The PDK used here is ASAP7 with modified .lib files: the timing, capacitance and power values were changed, while the .lef, .gds and wire RC files are unchanged. All results below are for the modified .lib, and differ from what the original PDK gives.

`src/rtl/imem_loader.sv`:
```
// -----------------------------------------------------------------------------
// imem_loader
//   Writes a program into the word-indexed instruction memory from a byte
//   stream. Bytes arrive least-significant first over a valid/ready handshake,
//   are packed into 32-bit words and written one word per WRITE cycle at
//   consecutive word indices starting at 0. The CPU is held in reset until the
//   requested number of words has been written.
//
// Ports
//   clk, rst              system clock, synchronous active-high reset
//   start, load_words     begin a load of load_words words (1..DEPTH)
//   byte_valid, byte_data byte stream in (LSB of each word first)
//   byte_ready            loader accepts a byte this cycle
//   mem_we/addr/wdata     one-cycle word write to instruction memory
//   cpu_hold              CPU reset hold; low only once the load is complete
//   busy, done, error     status: loading, complete, sticky illegal length
// -----------------------------------------------------------------------------
module imem_loader #(
  parameter int DEPTH = 16,
  parameter int LEN_W = 5
) (
  input  logic             clk,
  input  logic             rst,
  input  logic             start,
  input  logic [LEN_W-1:0] load_words,
  input  logic             byte_valid,
  input  logic [7:0]       byte_data,
  output logic             byte_ready,
  output logic             mem_we,
  output logic [31:0]      mem_addr,
  output logic [31:0]      mem_wdata,
  output logic             cpu_hold,
  output logic             busy,
  output logic             done,
  output logic             error
);

  localparam logic [1:0] S_IDLE  = 2'd0;
  localparam logic [1:0] S_RECV  = 2'd1;
  localparam logic [1:0] S_WRITE = 2'd2;
  localparam logic [1:0] S_DONE  = 2'd3;

  logic [1:0]       state_q,    state_d;
  logic [LEN_W-1:0] len_q,      len_d;
  logic [LEN_W-1:0] word_idx_q, word_idx_d;
  logic [1:0]       byte_idx_q, byte_idx_d;
  logic [23:0]      shift_q,    shift_d;
  logic [31:0]      addr_q,     addr_d;
  logic [31:0]      wdata_q,    wdata_d;
  logic             error_q,    error_d;
  logic             len_legal;

  // Compare at LEN_W bits so load_words == DEPTH is accepted.
  assign len_legal = (load_words != '0) && (load_words <= LEN_W'(DEPTH));

  always_comb begin
    state_d    = state_q;
    len_d      = len_q;
    word_idx_d = word_idx_q;
    byte_idx_d = byte_idx_q;
    shift_d    = shift_q;
    addr_d     = addr_q;
    wdata_d    = wdata_q;
    error_d    = error_q;

    case (state_q)
      S_IDLE, S_DONE: begin
        if (start) begin
          if (len_legal) begin
            len_d      = load_words;
            word_idx_d = '0;
            byte_idx_d = '0;
            shift_d    = '0;
            error_d    = 1'b0;
            state_d    = S_RECV;
          end else begin
            error_d = 1'b1;
          end
        end
      end

      S_RECV: begin
        if (byte_valid) begin
          byte_idx_d = byte_idx_q + 2'd1;
          case (byte_idx_q)
            2'd0: shift_d[7:0]   = byte_data;
            2'd1: shift_d[15:8]  = byte_data;
            2'd2: shift_d[23:16] = byte_data;
            default: begin
              // Fourth byte completes the word; capture the write operands so
              // they stay stable through WRITE and are held afterwards.
              addr_d  = 32'(word_idx_q);
              wdata_d = {byte_data, shift_q};
              state_d = S_WRITE;
            end
          endcase
        end
      end

      S_WRITE: begin
        if (word_idx_q == len_q - LEN_W'(1)) begin
          state_d = S_DONE;
        end else begin
          word_idx_d = word_idx_q + LEN_W'(1);
          state_d    = S_RECV;
        end
      end

      default: state_d = S_IDLE;
    endcase
  end

  always_ff @(posedge clk) begin
    if (rst) begin
      state_q    <= S_IDLE;
      len_q      <= '0;
      word_idx_q <= '0;
      byte_idx_q <= '0;
      shift_q    <= '0;
      addr_q     <= '0;
      wdata_q    <= '0;
      error_q    <= 1'b0;
    end else begin
      state_q    <= state_d;
      len_q      <= len_d;
      word_idx_q <= word_idx_d;
      byte_idx_q <= byte_idx_d;
      shift_q    <= shift_d;
      addr_q     <= addr_d;
      wdata_q    <= wdata_d;
      error_q    <= error_d;
    end
  end

  assign byte_ready = (state_q == S_RECV);
  assign mem_we     = (state_q == S_WRITE);
  assign mem_addr   = addr_q;
  assign mem_wdata  = wdata_q;
  assign cpu_hold   = (state_q != S_DONE);
  assign busy       = (state_q == S_RECV) || (state_q == S_WRITE);
  assign done       = (state_q == S_DONE);
  assign error      = error_q;

endmodule

```
`config.mk`:
```
export PLATFORM = asap7
export DESIGN_NAME = imem_loader
export DESIGN_NICKNAME = d
export VERILOG_FILES = /design/src/rtl/imem_loader.sv
export SDC_FILE = /design/constraint.sdc
export NUM_CORES = 1
export LEC_CHECK = 0
export BC_NLDM_LIB_FILES = /design/modified/asap7sc7p5t_AO_RVT_FF_nldm_211120.lib /design/modified/asap7sc7p5t_INVBUF_RVT_FF_nldm_220122.lib /design/modified/asap7sc7p5t_OA_RVT_FF_nldm_211120.lib /design/modified/asap7sc7p5t_SIMPLE_RVT_FF_nldm_211120.lib /design/modified/asap7sc7p5t_SEQ_RVT_FF_nldm_220123.lib
export BUFFER_PORTS_ARGS = -buffer_cell BUFx2_ASAP7_75t_R
export CORE_UTILIZATION = 35
export CORNER = BC
export DETAILED_ROUTE_END_ITERATION = 6
export HOLD_SLACK_MARGIN = 2.0
export PLACE_DENSITY = 0.56
export SLEW_MARGIN = 20
export SYNTH_ARGS = -nofsm -noshare
export SYNTH_HDL_FRONTEND = slang
export SYNTH_SLANG_ARGS = --single-unit
```
`constraint.sdc`:
```
# times in ps, capacitances in fF
create_clock -name clk -period 570 [get_ports clk]
set_input_delay 114 -clock clk [delete_from_list [all_inputs] [get_ports clk]]
set_output_delay 114 -clock clk [all_outputs]
set_load 1 [all_outputs]
```
`asap7_excerpts/config.mk`:
```
# Some lines of asap7/config.mk
# A value set with ?= is a default, which the design's own settings replace.
export DONT_USE_CELLS          = *x1p*_ASAP7* *xp*_ASAP7*
export DONT_USE_CELLS          += SDF* ICG*
export IO_PLACER_H             ?= M4
export IO_PLACER_V             ?= M5
export PLACE_DENSITY ?= 0.60
export MIN_ROUTING_LAYER       ?= M2
export MIN_CLK_ROUTING_LAYER   ?= M4
export MAX_ROUTING_LAYER       ?= M7
```
`asap7_excerpts/tech.lef`:
```
# Some lines of asap7/lef/asap7_tech_1x_201209.lef
LAYER M2
  TYPE ROUTING ;
  DIRECTION HORIZONTAL ;
  WIDTH 0.018 ;
  PITCH 0.045 0.036 ;
END M2
LAYER M3
  TYPE ROUTING ;
  DIRECTION VERTICAL ;
  PITCH 0.036 ;
  WIDTH 0.018 ;
END M3
LAYER M4
  TYPE ROUTING ;
  DIRECTION HORIZONTAL ;
  PITCH 0.048 ;
  WIDTH 0.024 ;
END M4
LAYER M5
  TYPE ROUTING ;
  DIRECTION VERTICAL ;
  PITCH 0.048 ;
  WIDTH 0.024 ;
END M5
LAYER M6
  TYPE ROUTING ;
  DIRECTION HORIZONTAL ;
  PITCH 0.064 ;
  WIDTH 0.032 ;
END M6
LAYER M7
  TYPE ROUTING ;
  DIRECTION VERTICAL ;
  PITCH 0.064 ;
  WIDTH 0.032 ;
  TYPE ROUTING ;
  DIRECTION VERTICAL ;
END M7
# Some lines of asap7/lef/asap7sc7p5t_28_R_1x_220121a.lef
SITE asap7sc7p5t
  CLASS CORE ;
  SIZE 0.054 BY 0.270 ;
END asap7sc7p5t
```
`asap7_excerpts/setRC.tcl`:
```
# Some lines of asap7/setRC.tcl
# kohm/um and fF/um, for estimates until the routed wires are extracted.
set_layer_rc -layer M2 -resistance 4.62311E-02 -capacitance 1.84542E-01
set_layer_rc -layer M3 -resistance 3.63251E-02 -capacitance 1.53955E-01
set_layer_rc -layer M4 -resistance 2.03083E-02 -capacitance 1.89434E-01
set_layer_rc -layer M5 -resistance 1.93005E-02 -capacitance 1.71593E-01
set_layer_rc -layer M6 -resistance 1.18619E-02 -capacitance 1.76146E-01
set_layer_rc -layer M7 -resistance 1.25311E-02 -capacitance 1.47030E-01
set_wire_rc -signal -resistance 3.23151E-02 -capacitance 1.73323E-01
set_wire_rc -clock -resistance 5.13971E-02 -capacitance 1.44549E-01
```
`asap7_excerpts/modified/cells.lib`:
```
/* modified .lib (not the original values) */
/* Excerpt of the modified library that the flow read. Cells: for some kinds of gate, the type with
   the most total area after synthesis of the first run. Some cells of the worst setup path after
   synthesis of the first run are included. Some of that path's arcs have their delay table, with
   only the index points near the path's slews and loads. Of an arc's conditions, only those that
   set its delay on the path are kept. The other tables are samples, cut to their first index
   points. All files have the units and conditions of the first. Everything else is left out. */
/* /design/modified/asap7sc7p5t_AO_RVT_FF_nldm_211120.lib (modified) */
library (asap7sc7p5t_AO_RVT_FF_nldm_211120) {
  delay_model : table_lookup;
  capacitive_load_unit (1,ff);
  leakage_power_unit : "1pW";
  time_unit : "1ps";
  voltage_unit : "1V";
  nom_voltage : 0.77;
  lu_table_template (delay_template_7x7_x1) {
    variable_1 : input_net_transition;
    variable_2 : total_output_net_capacitance;
  }
  cell (AO21x1_ASAP7_75t_R) {
    area : 0.08748;
    leakage_power () {
      value : 195.196;
    }
    pin (Y) {
      direction : output;
      function : "(A1 * A2) + (B)";
      timing () {
        related_pin : "A1";
        timing_sense : positive_unate;
        timing_type : combinational;
        cell_rise (delay_template_7x7_x1) {
          index_1 ("5, 10");
          index_2 ("0.72, 1.44, 2.88");
          values ( \
            "9.35218, 11.0775, 14.1677", \
            "10.0181, 11.7462, 14.8323" \
          );
        }
      }
    }
    pin (A1) {
      direction : input;
      capacitance : 0.589008;
    }
    pin (A2) {
      direction : input;
      capacitance : 0.602464;
    }
    pin (B) {
      direction : input;
      capacitance : 0.60274;
    }
  }
}
/* /design/modified/asap7sc7p5t_INVBUF_RVT_FF_nldm_220122.lib (modified) */
library (asap7sc7p5t_INVBUF_RVT_FF_nldm_211120) {
  lu_table_template (delay_template_7x7_x1) {
    variable_1 : input_net_transition;
    variable_2 : total_output_net_capacitance;
  }
  cell (BUFx2_ASAP7_75t_R) {
    area : 0.0729;
    leakage_power () {
      value : 190.483;
    }
    pin (Y) {
      direction : output;
      function : "A";
    }
    pin (A) {
      direction : input;
      capacitance : 0.646287;
    }
  }
  cell (BUFx6f_ASAP7_75t_R) {
    area : 0.1458;
    pin (Y) {
      direction : output;
      function : "A";
      timing () {
        related_pin : "A";
        timing_sense : positive_unate;
        timing_type : combinational;
        cell_fall (delay_template_7x7_x1) {
          index_1 ("5, 10, 20");
          index_2 ("2.88, 5.76, 11.52");
          values ( \
            "11.7787, 13.4259, 16.194", \
            "13.4988, 15.1339, 17.9225", \
            "16.605, 18.2655, 21.003" \
          );
        }
      }
    }
    pin (A) {
      direction : input;
      capacitance : 1.49314;
    }
  }
  cell (INVx1_ASAP7_75t_R) {
    area : 0.04374;
    leakage_power () {
      value : 62.2969;
    }
    pin (Y) {
      direction : output;
      function : "!A";
      timing () {
        related_pin : "A";
        timing_sense : negative_unate;
        timing_type : combinational;
        cell_rise (delay_template_7x7_x1) {
          index_1 ("5, 10, 20");
          index_2 ("0.72, 1.44, 2.88");
          values ( \
            "5.81731, 8.02926, 12.3606", \
            "7.47277, 9.91282, 14.2247", \
            "9.81556, 13.0567, 18.164" \
          );
        }
      }
    }
    pin (A) {
      direction : input;
      capacitance : 0.663205;
    }
  }
}
/* /design/modified/asap7sc7p5t_OA_RVT_FF_nldm_211120.lib (modified) */
library (asap7sc7p5t_OA_RVT_FF_nldm_211120) {
  lu_table_template (delay_template_7x7_x1) {
    variable_1 : input_net_transition;
    variable_2 : total_output_net_capacitance;
  }
  power_lut_template (power_template_7x7_x1) {
    variable_1 : input_transition_time;
    variable_2 : total_output_net_capacitance;
  }
  cell (OA211x2_ASAP7_75t_R) {
    area : 0.11664;
    leakage_power () {
      value : 245.01;
    }
    pin (Y) {
      direction : output;
      function : "(A1 * B * C) + (A2 * B * C)";
      timing () {
        related_pin : "B";
        timing_sense : positive_unate;
        timing_type : combinational;
        when : "(A1 * !A2 * C)";
        cell_rise (delay_template_7x7_x1) {
          index_1 ("5, 10, 20");
          index_2 ("1.44, 2.88");
          values ( \
            "20.385, 23.3162", \
            "21.4248, 24.3551", \
            "23.6026, 26.5334" \
          );
        }
      }
      internal_power () {
        related_pin : "C";
        when : "(!A1 * A2 * B)";
        rise_power (power_template_7x7_x1) {
          index_1 ("5, 10, 20");
          index_2 ("1.44, 2.88");
          values ( \
            "0.258802, 0.265568", \
            "0.256402, 0.262939", \
            "0.253423, 0.258945" \
          );
        }
      }
    }
    pin (A1) {
      direction : input;
      capacitance : 0.719751;
    }
    pin (A2) {
      direction : input;
      capacitance : 0.758657;
    }
    pin (B) {
      direction : input;
      capacitance : 0.581233;
    }
    pin (C) {
      direction : input;
      capacitance : 0.594857;
    }
  }
}
/* /design/modified/asap7sc7p5t_SIMPLE_RVT_FF_nldm_211120.lib (modified) */
library (asap7sc7p5t_SIMPLE_RVT_FF_nldm_250407) {
  lu_table_template (delay_template_7x7) {
    variable_1 : input_net_transition;
    variable_2 : total_output_net_capacitance;
  }
  power_lut_template (power_template_7x7) {
    variable_1 : input_transition_time;
    variable_2 : total_output_net_capacitance;
  }
  cell (AND2x2_ASAP7_75t_R) {
    area : 0.08748;
    cell_leakage_power : 106.012;
    leakage_power () {
      value : 106.012;
    }
    pin (Y) {
      direction : output;
      function : "(A * B)";
      timing () {
        related_pin : "A";
        timing_sense : positive_unate;
        timing_type : combinational;
        cell_rise (delay_template_7x7) {
          index_1 ("5, 10, 20");
          index_2 ("1.44, 2.88");
          values ( \
            "14.5132, 16.9983", \
            "15.4819, 17.9646", \
            "17.2108, 19.7066" \
          );
        }
      }
    }
    pin (A) {
      direction : input;
      capacitance : 0.689943;
    }
    pin (B) {
      direction : input;
      capacitance : 0.703953;
    }
  }
  cell (NAND2x1_ASAP7_75t_R) {
    area : 0.08748;
    cell_leakage_power : 127.06;
    leakage_power () {
      value : 127.06;
    }
    pin (Y) {
      direction : output;
      function : "(!A) + (!B)";
      timing () {
        related_pin : "B";
        timing_sense : negative_unate;
        timing_type : combinational;
        cell_rise (delay_template_7x7) {
          index_1 ("10, 20");
          index_2 ("0.72, 1.44, 2.88");
          values ( \
            "5.69683, 7.23896, 10.1398", \
            "7.33373, 9.3732, 12.6033" \
          );
        }
      }
      internal_power () {
        related_pin : "B";
        rise_power (power_template_7x7) {
          index_1 ("5, 10");
          index_2 ("0.72, 1.44");
          values ( \
            "0.3341, 0.365279", \
            "0.304719, 0.33177" \
          );
        }
      }
    }
    pin (A) {
      direction : input;
      capacitance : 1.24083;
    }
    pin (B) {
      direction : input;
      capacitance : 1.24263;
    }
  }
  cell (NOR2x1_ASAP7_75t_R) {
    area : 0.08748;
    cell_leakage_power : 76.149;
    leakage_power () {
      value : 76.149;
    }
    pin (Y) {
      direction : output;
      function : "(!A * !B)";
      timing () {
        related_pin : "A";
        timing_sense : negative_unate;
        timing_type : combinational;
        cell_rise (delay_template_7x7) {
          index_1 ("5, 10");
          index_2 ("0.72, 1.44");
          values ( \
            "5.4229, 6.93272", \
            "6.39697, 7.95498" \
          );
        }
      }
    }
    pin (A) {
      direction : input;
      capacitance : 1.07855;
    }
    pin (B) {
      direction : input;
      capacitance : 1.09315;
    }
  }
  cell (OR3x1_ASAP7_75t_R) {
    area : 0.08748;
    cell_leakage_power : 104.114;
    leakage_power () {
      value : 104.114;
    }
    pin (Y) {
      direction : output;
      function : "(A) + (B) + (C)";
    }
    pin (A) {
      direction : input;
      capacitance : 0.908636;
    }
    pin (B) {
      direction : input;
      capacitance : 0.85233;
    }
    pin (C) {
      direction : input;
      capacitance : 0.898313;
    }
  }
  cell (OR4x2_ASAP7_75t_R) {
    area : 0.11664;
    pin (Y) {
      direction : output;
      function : "(A) + (B) + (C) + (D)";
      timing () {
        related_pin : "D";
        timing_sense : positive_unate;
        timing_type : combinational;
        cell_fall (delay_template_7x7) {
          index_1 ("5, 10, 20, 40");
          index_2 ("1.44, 2.88, 5.76, 11.52");
          values ( \
            "32.8684, 36.2783, 41.7327, 50.6636", \
            "33.708, 37.1168, 42.5666, 51.4967", \
            "35.2331, 38.6403, 44.0939, 53.0308", \
            "37.973, 41.3787, 46.8376, 55.7888" \
          );
        }
      }
    }
    pin (A) {
      direction : input;
      capacitance : 0.913165;
    }
    pin (B) {
      direction : input;
      capacitance : 0.853418;
    }
    pin (C) {
      direction : input;
      capacitance : 0.850239;
    }
    pin (D) {
      direction : input;
      capacitance : 0.875304;
    }
  }
  cell (TIELOx1_ASAP7_75t_R) {
    area : 0.04374;
    cell_leakage_power : 2.64521;
    leakage_power () {
      value : 2.64521;
    }
    pin (L) {
      direction : output;
      function : "0";
    }
  }
  cell (XNOR2x1_ASAP7_75t_R) {
    area : 0.17496;
    pin (Y) {
      direction : output;
      function : "(A * B) + (!A * !B)";
      timing () {
        related_pin : "B";
        timing_sense : positive_unate;
        timing_type : combinational;
        when : "A";
        cell_fall (delay_template_7x7) {
          index_1 ("10, 20, 40, 80");
          index_2 ("1.44, 2.88, 5.76");
          values ( \
            "15.8864, 18.9865, 24.8172", \
            "18.7937, 21.8953, 27.7462", \
            "23.0156, 26.1506, 32.0348", \
            "28.8906, 32.0976, 37.9756" \
          );
        }
      }
    }
    pin (A) {
      direction : input;
      capacitance : 1.83253;
    }
    pin (B) {
      direction : input;
      capacitance : 1.85217;
    }
  }
  cell (XNOR2x2_ASAP7_75t_R) {
    area : 0.16038;
    cell_leakage_power : 387.456;
    leakage_power () {
      value : 387.456;
    }
    pin (Y) {
      direction : output;
      function : "(A * B) + (!A * !B)";
    }
    pin (A) {
      direction : input;
      capacitance : 1.17964;
    }
    pin (B) {
      direction : input;
      capacitance : 1.10563;
    }
  }
}
/* /design/modified/asap7sc7p5t_SEQ_RVT_FF_nldm_220123.lib (modified) */
library (asap7sc7p5t_SEQ_RVT_FF_nldm_220123) {
  lu_table_template (delay_template_7x7) {
    variable_1 : input_net_transition;
    variable_2 : total_output_net_capacitance;
  }
  power_lut_template (passive_power_template_7x1) {
    variable_1 : input_transition_time;
  }
  cell (DFFHQNx1_ASAP7_75t_R) {
    area : 0.2916;
    leakage_power () {
      value : 176.317;
    }
    pin (QN) {
      direction : output;
      function : "IQN";
      timing () {
        related_pin : "CLK";
        timing_sense : non_unate;
        timing_type : rising_edge;
        cell_rise (delay_template_7x7) {
          index_1 ("5, 10");
          index_2 ("0.72, 1.44");
          values ( \
            "32.7423, 35.9736", \
            "34.268, 37.4607" \
          );
        }
      }
    }
    pin (CLK) {
      direction : input;
      capacitance : 0.54289;
      internal_power () {
        when : "(!D * !QN)";
        fall_power (passive_power_template_7x1) {
          index_1 ("5, 10");
          values ( \
            "0.627747, 0.62268" \
          );
        }
      }
    }
    pin (D) {
      direction : input;
      capacitance : 0.646204;
    }
    ff (IQN,IQNN) {
      clocked_on : "CLK";
      next_state : "!D";
    }
  }
}
```
# results with the modified .lib
; ---- Use of the excerpt's cells after synthesis of the first run
[synth_cell_usage]
columns = cell_type, n, area_um2
row1 = DFFHQNx1, 76, 22.162
row2 = OA211x2, 70, 8.165
row3 = NAND2x1, 46, 4.024
row4 = BUFx2, 47, 3.426
row5 = INVx1, 77, 3.368
row6 = AO21x1, 25, 2.187
row7 = NOR2x1, 17, 1.487
row8 = AND2x2, 14, 1.225
row9 = OR3x1, 12, 1.050
row10 = XNOR2x2, 5, 0.802
row11 = BUFx6f, 4, 0.583
row12 = OR4x2, 2, 0.233
row13 = XNOR2x1, 1, 0.175
row14 = TIELOx1, 1, 0.044
row15 = types not in the excerpt (22), 67, 7.888
row16 = total, 464, 56.818

; ---- Cell delays on the worst setup path before layout of the first run
; Ideal clock, no wire load.
[synth_path_start]
path_kind = input-to-reg
input_arrival_ps = 114.0
[synth_arcs]
columns = cell_type, pins, edges, in_slew_ps, output_load_fF, arc_delay_ps, t_out_ps
row1 = OR4x2, D->Y, fall->fall, 0.0, 5.22, 39.9, 153.9
row2 = XNOR2x1, B->Y, fall->fall, 22.8, 3.20, 23.2, 177.0
row3 = OR4x2, D->Y, fall->fall, 20.4, 2.73, 38.3, 215.4
row4 = BUFx6f, A->Y, fall->fall, 16.2, 9.50, 18.9, 234.2
row5 = NAND2x1, B->Y, fall->rise, 11.8, 0.58, 5.7, 239.9
row6 = OA211x2, B->Y, rise->rise, 11.1, 0.65, 20.0, 259.9
[synth_capture]
arrival_ps = 259.9
required_ps = 555.2
path_slack_ps = 295.3

# results with the modified .lib
==> impl_metrics.ini, run 1 <==
[worst_hold_path]
min_delay_path_depth = 2
hp-class = register to register
hold_start = shift_q[18]$_SDFFE_PP0P_
hold_end = shift_q[18]$_SDFFE_PP0P_

[timing]
whs_ps = 44.5
tightestPinTransition_ps = 216
max_clock_freq_mhz = 2630
final_hold_viol_count = 0
period_share_pct = 66.8
relSlewSlack_pct = 32.4
layout_setup_ws_ps = 189
timing.setup.tns_ps = 0
grt_setup_unrepaired = no
drv_slew = 0
setup_viol = 0
fin_skew_ps = 2.72
period_needed_ps = 381

[pwr]
ir_drop_uv = 1800
p_seq_share_pct = 47.2
p_comb_share_pct = 18.2
p_leak_nw = 69.5
p_int_mw = 0.273
swShare_pct = 32.6
power.switching_mw = 0.132
clockPowerShare_pct = 34.5
power.density_nw_per_um2 = 6490

[setup_path]
critPathKind = register to output pin
required_ps = 456
reg2reg_depth = 5
crit_path_end_kind = output pin
startpoint_type = register
reg2reg_from = state_q[0]$_SDFFE_PP0P_
r2r_slack_ps = 235
arrival_ps = 267
reg2reg_to = shift_q[18]$_SDFFE_PP0P_
worst-path-max-fanout = 27

[route]
via_per_inst = 6.54
ant_nets = 0
avgRoutedWirePerCell_um = 1.88
firstDrtPassIters = 3
wirelength_um = 1130
drc_errors = 0
vias = 3923
drt_iter0_markers = 143

[synth]
synth_top_cell_by_area = DFFHQNx1
yosysWarningCount = 1
synth_flop_cell = DFFHQNx1
avgSynthCellArea_um2 = 0.122
synth_xor_area_share_pct = 2.57
synth_common_cells = INVx1 (77), DFFHQNx1 (76), OA211x2 (70)
ys_seq_elements = 76
synthTopCellsByArea = DFFHQNx1 (39%), OA211x2 (14%), NAND2x1 (7.1%)
synth-simple-area-share_pct = 19.8
synth_comb_area_leader = compound AO/OA/AOI/OAI gates
synth_cell_types = 36
syn_inst = 464
yosysMostFrequentCell = INVx1
ys_seq_area_share_pct = 39.0
synth_top_area_share_pct = 39.0
synthAdderAreaFrac_pct = 0
async_flop_share_pct = 0
synth_area_um2 = 56.8
synth_compound_area_share_pct = 24.2

[grt]
grt_pass1_wl_um = 1760
grt_remaining_overflow = 0
grt_usage_pct = 6.42
grt_max_degree = 68
grt_pass1_vias = 3601

[floorplanning]
initial_core_util_pct = 36.0
die_area_um2 = 217
row_count = 46
core_um2 = 158
fp.dieW_um = 14.7
die_h_um = 14.7
ios = 87

[final_layout]
nFillCells = 809
regArea_um2 = 22.2
fin_nets = 521
area_growth_pct = 9.75
antenna_cells = 0
multiInputGateArea_um2 = 26.5
drive_above_1_share_pct = 38.4
stdcell_count = 600

[cts]
cts_sinks = 76
cts_resized = 0
cts_max_level = 3
ctsHoldBuffers = 0
path_clk_slew_ps = 19
clkLatencyLatePin_ps = 49
cts_tree = built
cts_buffer_depth = 2
cts_buffers = 9
root_buffer = BUFx4
cts_setup_buffers = 0

[placement]
dp_hpwl_um = 791
preCtsSetupSlack_ps = 211
gp_congestion = 0.544
dp.cells = 585
portBuffers = 59

[outcome]
status = finished, final reports clean

[flow_run]
cap_violations = 0
-- power by group through the flow --
stage | registers, mW | clock network, mW | logic (mW)
6_report | 0.191 | 0.140 | 0.0738
5_1_grt | 0.192 | 0.148 | 0.0771
4_1_cts | 0.191 | 0.142 | 0.0736
3_5_place_dp | 0.198 | 0 | 0.0734
3_3_place_gp | 0.198 | 0 | 0.0730
2_1_floorplan | 0.192 | 0 | 0.0756
-- layout make-up --
cell class	count	share of cell area [%]
Clock inverter	4	0.585
Clock buffer	11	2.27
Tap cell	92	4.30
Multi-Input combinational cell	249	42.5
Tie cell	27	1.89
Timing Repair Buffer	60	7.13
Inverter	81	5.82
Sequential cell	76	35.5
-- routing by layer --
| metal | wire length (µm) | global-route usage [%] |
|---|---|---|
| M3 | 484 | 11.0 |
| M7 | 0 | 0 |
| M4 | 101 | 2.19 |
| M5 | 54 | 3.07 |
| M6 | 0 | 0 |
| M2 | 486 | 15.4 |
-- state kept, by name, summed over array words and instances (netlist names) --
register	flops
byte_idx_q	2
mem_addr	5
shift_q	24
mem_wdata	32
state_q	2
error	1
len_q	5
word_idx_q	5
-- per-stage QoR --
stage	total power, mW	util [%]	area [µm²]
global placement	0.271	38.4	60.6
global route	0.417	39.6	62.4
floorplan	0.268	-	58.0
CTS	0.407	39.6	62.4
detailed placement	0.271	38.4	60.6
finish	0.405	39.6	62.4
-- cells by family after synthesis --
kind of cell,after synthesis
compound gates,118
xor+xnor,9
buf+inv,138
flops,76
other cells,1
simple gates,122
-- worst max-delay path, stage by stage, from the launching register on --
cell	delay [ps]
DFFHQNx1	109
INVx3	47
AND2x2	37
BUFx2	18
-- worst max path at each step --
stage                            start                        to  slack [ps]  cells past startpoint
6_report       state_q[0]$_SDFFE_PP0P_                byte_ready         189                      3
5_1_grt        state_q[0]$_SDFFE_PP0P_                byte_ready         179                      3
4_1_cts        state_q[0]$_SDFFE_PP0P_                byte_ready         189                      3
3_5_place_dp                       rst   shift_q[6]$_SDFFE_PP0P_         211                      5
3_3_place_gp                       rst  shift_q[21]$_SDFFE_PP0P_         215                      5
2_1_floorplan            load_words[3]     len_q[1]$_SDFFE_PP0P_         295                      6
-- cell usage in the layout (no fill, tap or decap), types with 2 or more instances in the layout --
| cell | netlist | layout |
|---|---|---|
| AO21x1 | 25 | 25 |
| BUFx2 | 47 | 59 |
| INVx2 | 3 | 4 |
| OR2x2 | 5 | 5 |
| OR3x1 | 12 | 11 |
| OR4x2 | 2 | 2 |
| DFFHQNx1 | 76 | 76 |
| OAI21x1 | 4 | 4 |
| NOR3x1 | 2 | 2 |
| XOR2x2 | 3 | 3 |
| INVx3 | 1 | 3 |
| OA21x2 | 6 | 6 |
| AND4x1 | 4 | 4 |
| NAND3x1 | 2 | 2 |
| TIELOx1 | 1 | 27 |
| AND2x2 | 14 | 14 |
| NOR2x1 | 17 | 17 |
| AO211x2 | 4 | 4 |
| AND3x1 | 13 | 13 |
| AO32x1 | 2 | 2 |
| BUFx4 | 0 | 9 |
| OR3x4 | 2 | 2 |
| OR4x1 | 2 | 2 |
| NAND2x1 | 46 | 46 |
| INVx1 | 77 | 76 |
| XNOR2x2 | 5 | 5 |
| AO221x1 | 2 | 2 |
| OA211x2 | 70 | 70 |
No activity file was read; power rests on OpenSTA's default activity.
==> run 2: changes to the inputs <==
PLACE_DENSITY = 0.58   (was 0.56)
clock period = 330 ps   (was 570 ps; I/O delays follow)
# results with the modified .lib
==> impl_metrics.ini, run 2 (synthesis results as in run 1) <==
[final_layout]
mostFrequentLayoutCells = INVx1 (76), DFFHQNx1 (76), OA211x2 (70), BUFx2 (60), NAND2x1 (46)
stdcell_count = 605
area_growth_pct = 10.5
fin_area_um2 = 62.8
final_core_util_pct = 39.8
fin_nets = 525
nFillCells = 836
largest_reg_flops = 32
drive_above_1_share_pct = 39.0
antenna_cells = 0

[floorplanning]
core_um2 = 158
row_count = 46
initial_core_util_pct = 36.0
die_area_um2 = 217
ios = 87
fp.dieW_um = 14.7
die_h_um = 14.7

[route]
vias = 3857
firstDrtPassIters = 2
drc_errors = 0
avgRoutedWirePerCell_um = 1.81
wirelength_um = 1100
ant_nets = 0
drt_iter0_markers = 103
via_per_inst = 6.38

[cts]
clkLatencyLatePin_ps = 49
cts_tree = built
cts_sinks = 76
cts_resized = 0
ctsHoldBuffers = 0
path_clk_slew_ps = 20
root_buffer = BUFx4
cts_setup_buffers = 0
cts_max_level = 3
cts_buffers = 9
cts_buffer_depth = 2

[timing]
relSlewSlack_pct = 61.4
layout_setup_ws_ps = 60.2
period_share_pct = 81.7
timing.setup.tns_ps = 0
setup_viol = 0
tightestPinTransition_ps = 123
max_clock_freq_mhz = 3710
fin_skew_ps = 3.25
final_hold_viol_count = 0
period_needed_ps = 270
whs_ps = 37.8
grt_setup_unrepaired = no
drv_slew = 0

[placement]
preCtsSetupSlack_ps = 51.6
gp_congestion = 0.554
dp_hpwl_um = 788
dp.cells = 589
place_area_um2 = 61.0
portBuffers = 59

[setup_path]
worstSetupPathDepth = 4
r2r_slack_ps = 72
critPathKind = register to output pin
required_ps = 264
path_delay_family = flip-flops
crit_slowest_cell = DFFHQNx1
crit_chain = INVx2, NAND2x1, INVx2, BUFx2
crit_path_end_kind = output pin
startpoint_type = register
reg2reg_depth = 5
arrival_ps = 204
worst-path-buf-inv = 3
path_common_cell = INVx2
critical-path-max-stage-delay_ps = 71
worst-path-max-fanout = 12

[pwr]
p_leak_nw = 69.8
ir_drop_uv = 2530
power.density_nw_per_um2 = 10800
p_total_mw = 0.677

[outcome]
status = finished, final reports clean

[grt]
grt_max_degree = 75
grt_usage_pct = 6.26
grt_pass1_vias = 3559
grt_remaining_overflow = 0
grt_pass1_wl_um = 1740

[worst_hold_path]
min_delay_path_depth = 2
hp-class = primary input to register

[flow_run]
cap_violations = 0
-- run 2: cell count changes in the layout (fill, tap and decap cells not counted) --
cell,change
BUFx8,-1
INVx5,+1
BUFx6f,+1
BUFx3,+3
BUFx2,+1
BUFx16f,-1
CKINVDCx5p33,+1
-- run 2: worst paths after layout --
kind                                 start                       end
setup / recovery   state_q[1]$_SDFFE_PP0P_                    mem_we
hold / removal               load_words[0]     len_q[0]$_SDFFE_PP0P_
setup reg to reg   state_q[0]$_SDFFE_PP0P_  shift_q[21]$_SDFFE_PP0P_
hold reg to reg   shift_q[21]$_SDFFE_PP0P_  shift_q[21]$_SDFFE_PP0P_
-- run 2: layout make-up --
class,count,area (µm²),share of cell area (%)
tie,27,1.18,1.88
sequential,76,22.2,35.3
clock inverter,6,0.787,1.25
multi-input combinational,249,26.5,42.2
tap,92,2.68,4.27
timing repair buffer,64,4.86,7.74
inverter,81,3.63,5.78
clock buffer,10,0.991,1.58
-- run 2: power by group --
part / internal (mW) / switching [mW] / total [mW]
logic: 0.0543 / 0.0775 / 0.132
clock network: 0.0768 / 0.144 / 0.220
registers: 0.313 / 0.0117 / 0.325
-- run 2: worst reg2reg max path: stages, from the launching register on --
cell and delay [ps]:
DFFHQNx1 66, INVx3 34, OA211x2 44, AOI221x1 52, OAI21x1 43, AO21x1 20
-- run 2: metal layers --
metal  routed length [µm]  GRT usage (%)  share of wire (%)  up-vias
M1                      -              -                  -     1574
M2                    492           15.0                 45     2040
M3                    466           10.9                 42      187
M4                     83           1.95                7.6       56
M5                     55           3.09                5.0        0
M6                      0              0                  0        0
M7                      0              0                  0        -
==> run 3: changes to the inputs <==
PLACE_DENSITY = 0.56   (was 0.58)
clock period = 280 ps   (was 330 ps; I/O delays follow)
# results with the modified .lib
==> impl_metrics.ini, run 3 (synthesis results as in run 1) <==
[floorplanning]
initial_core_util_pct = 36.0
die_h_um = 14.7
die_area_um2 = 217
row_count = 46
core_um2 = 158
ios = 87
fp.dieW_um = 14.7

[setup_path]
required_ps = 224
worst-path-max-fanout = 26
critical-path-max-stage-delay_ps = 44
worst-path-buf-inv = 3
crit_chain = BUFx3, NAND2x1, INVx2, BUFx2
startpoint_type = register
path_delay_family = buffers and inverters
critPathKind = register to output pin
crit_slowest_cell = DFFHQNx1
crit_path_end_kind = output pin
arrival_ps = 193

[route]
firstDrtPassIters = 4
via_per_inst = 6.28
vias = 3817
drt_iter0_markers = 128
wirelength_um = 1070
ant_nets = 0
drc_errors = 0
avgRoutedWirePerCell_um = 1.75

[placement]
portBuffers = 59
preCtsSetupSlack_ps = 43.9
gp_congestion = 0.549
dp_hpwl_um = 792

[cts]
clkLatencyLatePin_ps = 49
cts_resized = 0
cts_setup_buffers = 0
cts_tree = built
ctsHoldBuffers = 0
cts_sinks = 76
cts_max_level = 3
cts_buffer_depth = 2
path_clk_slew_ps = 19
root_buffer = BUFx4
cts_buffers = 9

[final_layout]
final_core_util_pct = 40.1
largest_reg_flops = 32
mostFrequentLayoutCells = INVx1 (76), DFFHQNx1 (76), OA211x2 (70), BUFx2 (61), NAND2x1 (46)
nFillCells = 824
area_growth_pct = 11.2
drive_above_1_share_pct = 39.3
antenna_cells = 0
fin_nets = 528

[flow_run]
cap_violations = 0

[timing]
tightestPinTransition_ps = 80.2
timing.setup.tns_ps = 0
layout_setup_ws_ps = 31.1
max_clock_freq_mhz = 4020
final_hold_viol_count = 0
fin_skew_ps = 3.41
setup_viol = 0
relSlewSlack_pct = 74.9
period_needed_ps = 249
grt_setup_unrepaired = no
drv_slew = 0
period_share_pct = 88.9

[pwr]
p_leak_nw = 71.6
power.density_nw_per_um2 = 13200
ir_drop_uv = 2370

[outcome]
status = finished, final reports clean

[grt]
grt_usage_pct = 6.16
grt_pass1_vias = 3621
grt_max_degree = 43
grt_remaining_overflow = 0
grt_pass1_wl_um = 1700

[worst_hold_path]
hp-class = primary input to register
run 3: path summary, 6_finish.rpt:
check / startpoint / endpoint / slack (ps) / cells past startpoint
hold / removal: load_words[0] / len_q[0]$_SDFFE_PP0P_ / 27 / 2
setup reg to reg: state_q[0]$_SDFFE_PP0P_ / len_q[0]$_SDFFE_PP0P_ / 64 / 6
setup / recovery: state_q[0]$_SDFFE_PP0P_ / mem_we / 31 / 4
hold reg to reg: shift_q[19]$_SDFFE_PP0P_ / shift_q[19]$_SDFFE_PP0P_ / 44 / 2
run 3: per-layer routing:
metal | vias to the layer above | wire, µm | track usage, %
M7 | - | 0 | 0
M6 | 0 | 0 | 0
M5 | 0 | 59 | 2.82
M4 | 55 | 86 | 2.46
M3 | 198 | 435 | 10.2
M2 | 1984 | 484 | 15.0
M1 | 1580 | - | -
run 3: through the flow:
step | area (µm²) | std cells | power (mW) | hold WS [ps]
global route | 63.2 | 608 | 0.861 | 24.3
floorplan | 58.0 | 490 | 0.545 | 42.3
global placement | 61.3 | 592 | 0.551 | 44.0
finish | 63.2 | 608 | 0.836 | 27.3
detailed placement | 61.3 | 592 | 0.552 | 43.4
CTS | 63.2 | 608 | 0.840 | 26.0
run 3: area by class of cell:
type / instances / area (µm²) / share of cell area [%]
multi-input combinational: 249 / 26.5 / 41.9
tie: 27 / 1.18 / 1.87
timing repair buffer: 67 / 5.12 / 8.10
tap: 92 / 2.68 / 4.25
sequential: 76 / 22.2 / 35.1
clock buffer: 14 / 1.79 / 2.84
clock inverter: 2 / 0.146 / 0.231
inverter: 81 / 3.63 / 5.75
run 3: power breakdown:
group / internal, mW / switching [mW] / leakage [nW]
Clock: 0.144 / 0.153 / 3.43
Combinational: 0.0645 / 0.0933 / 53.5
Sequential: 0.370 / 0.0105 / 14.6
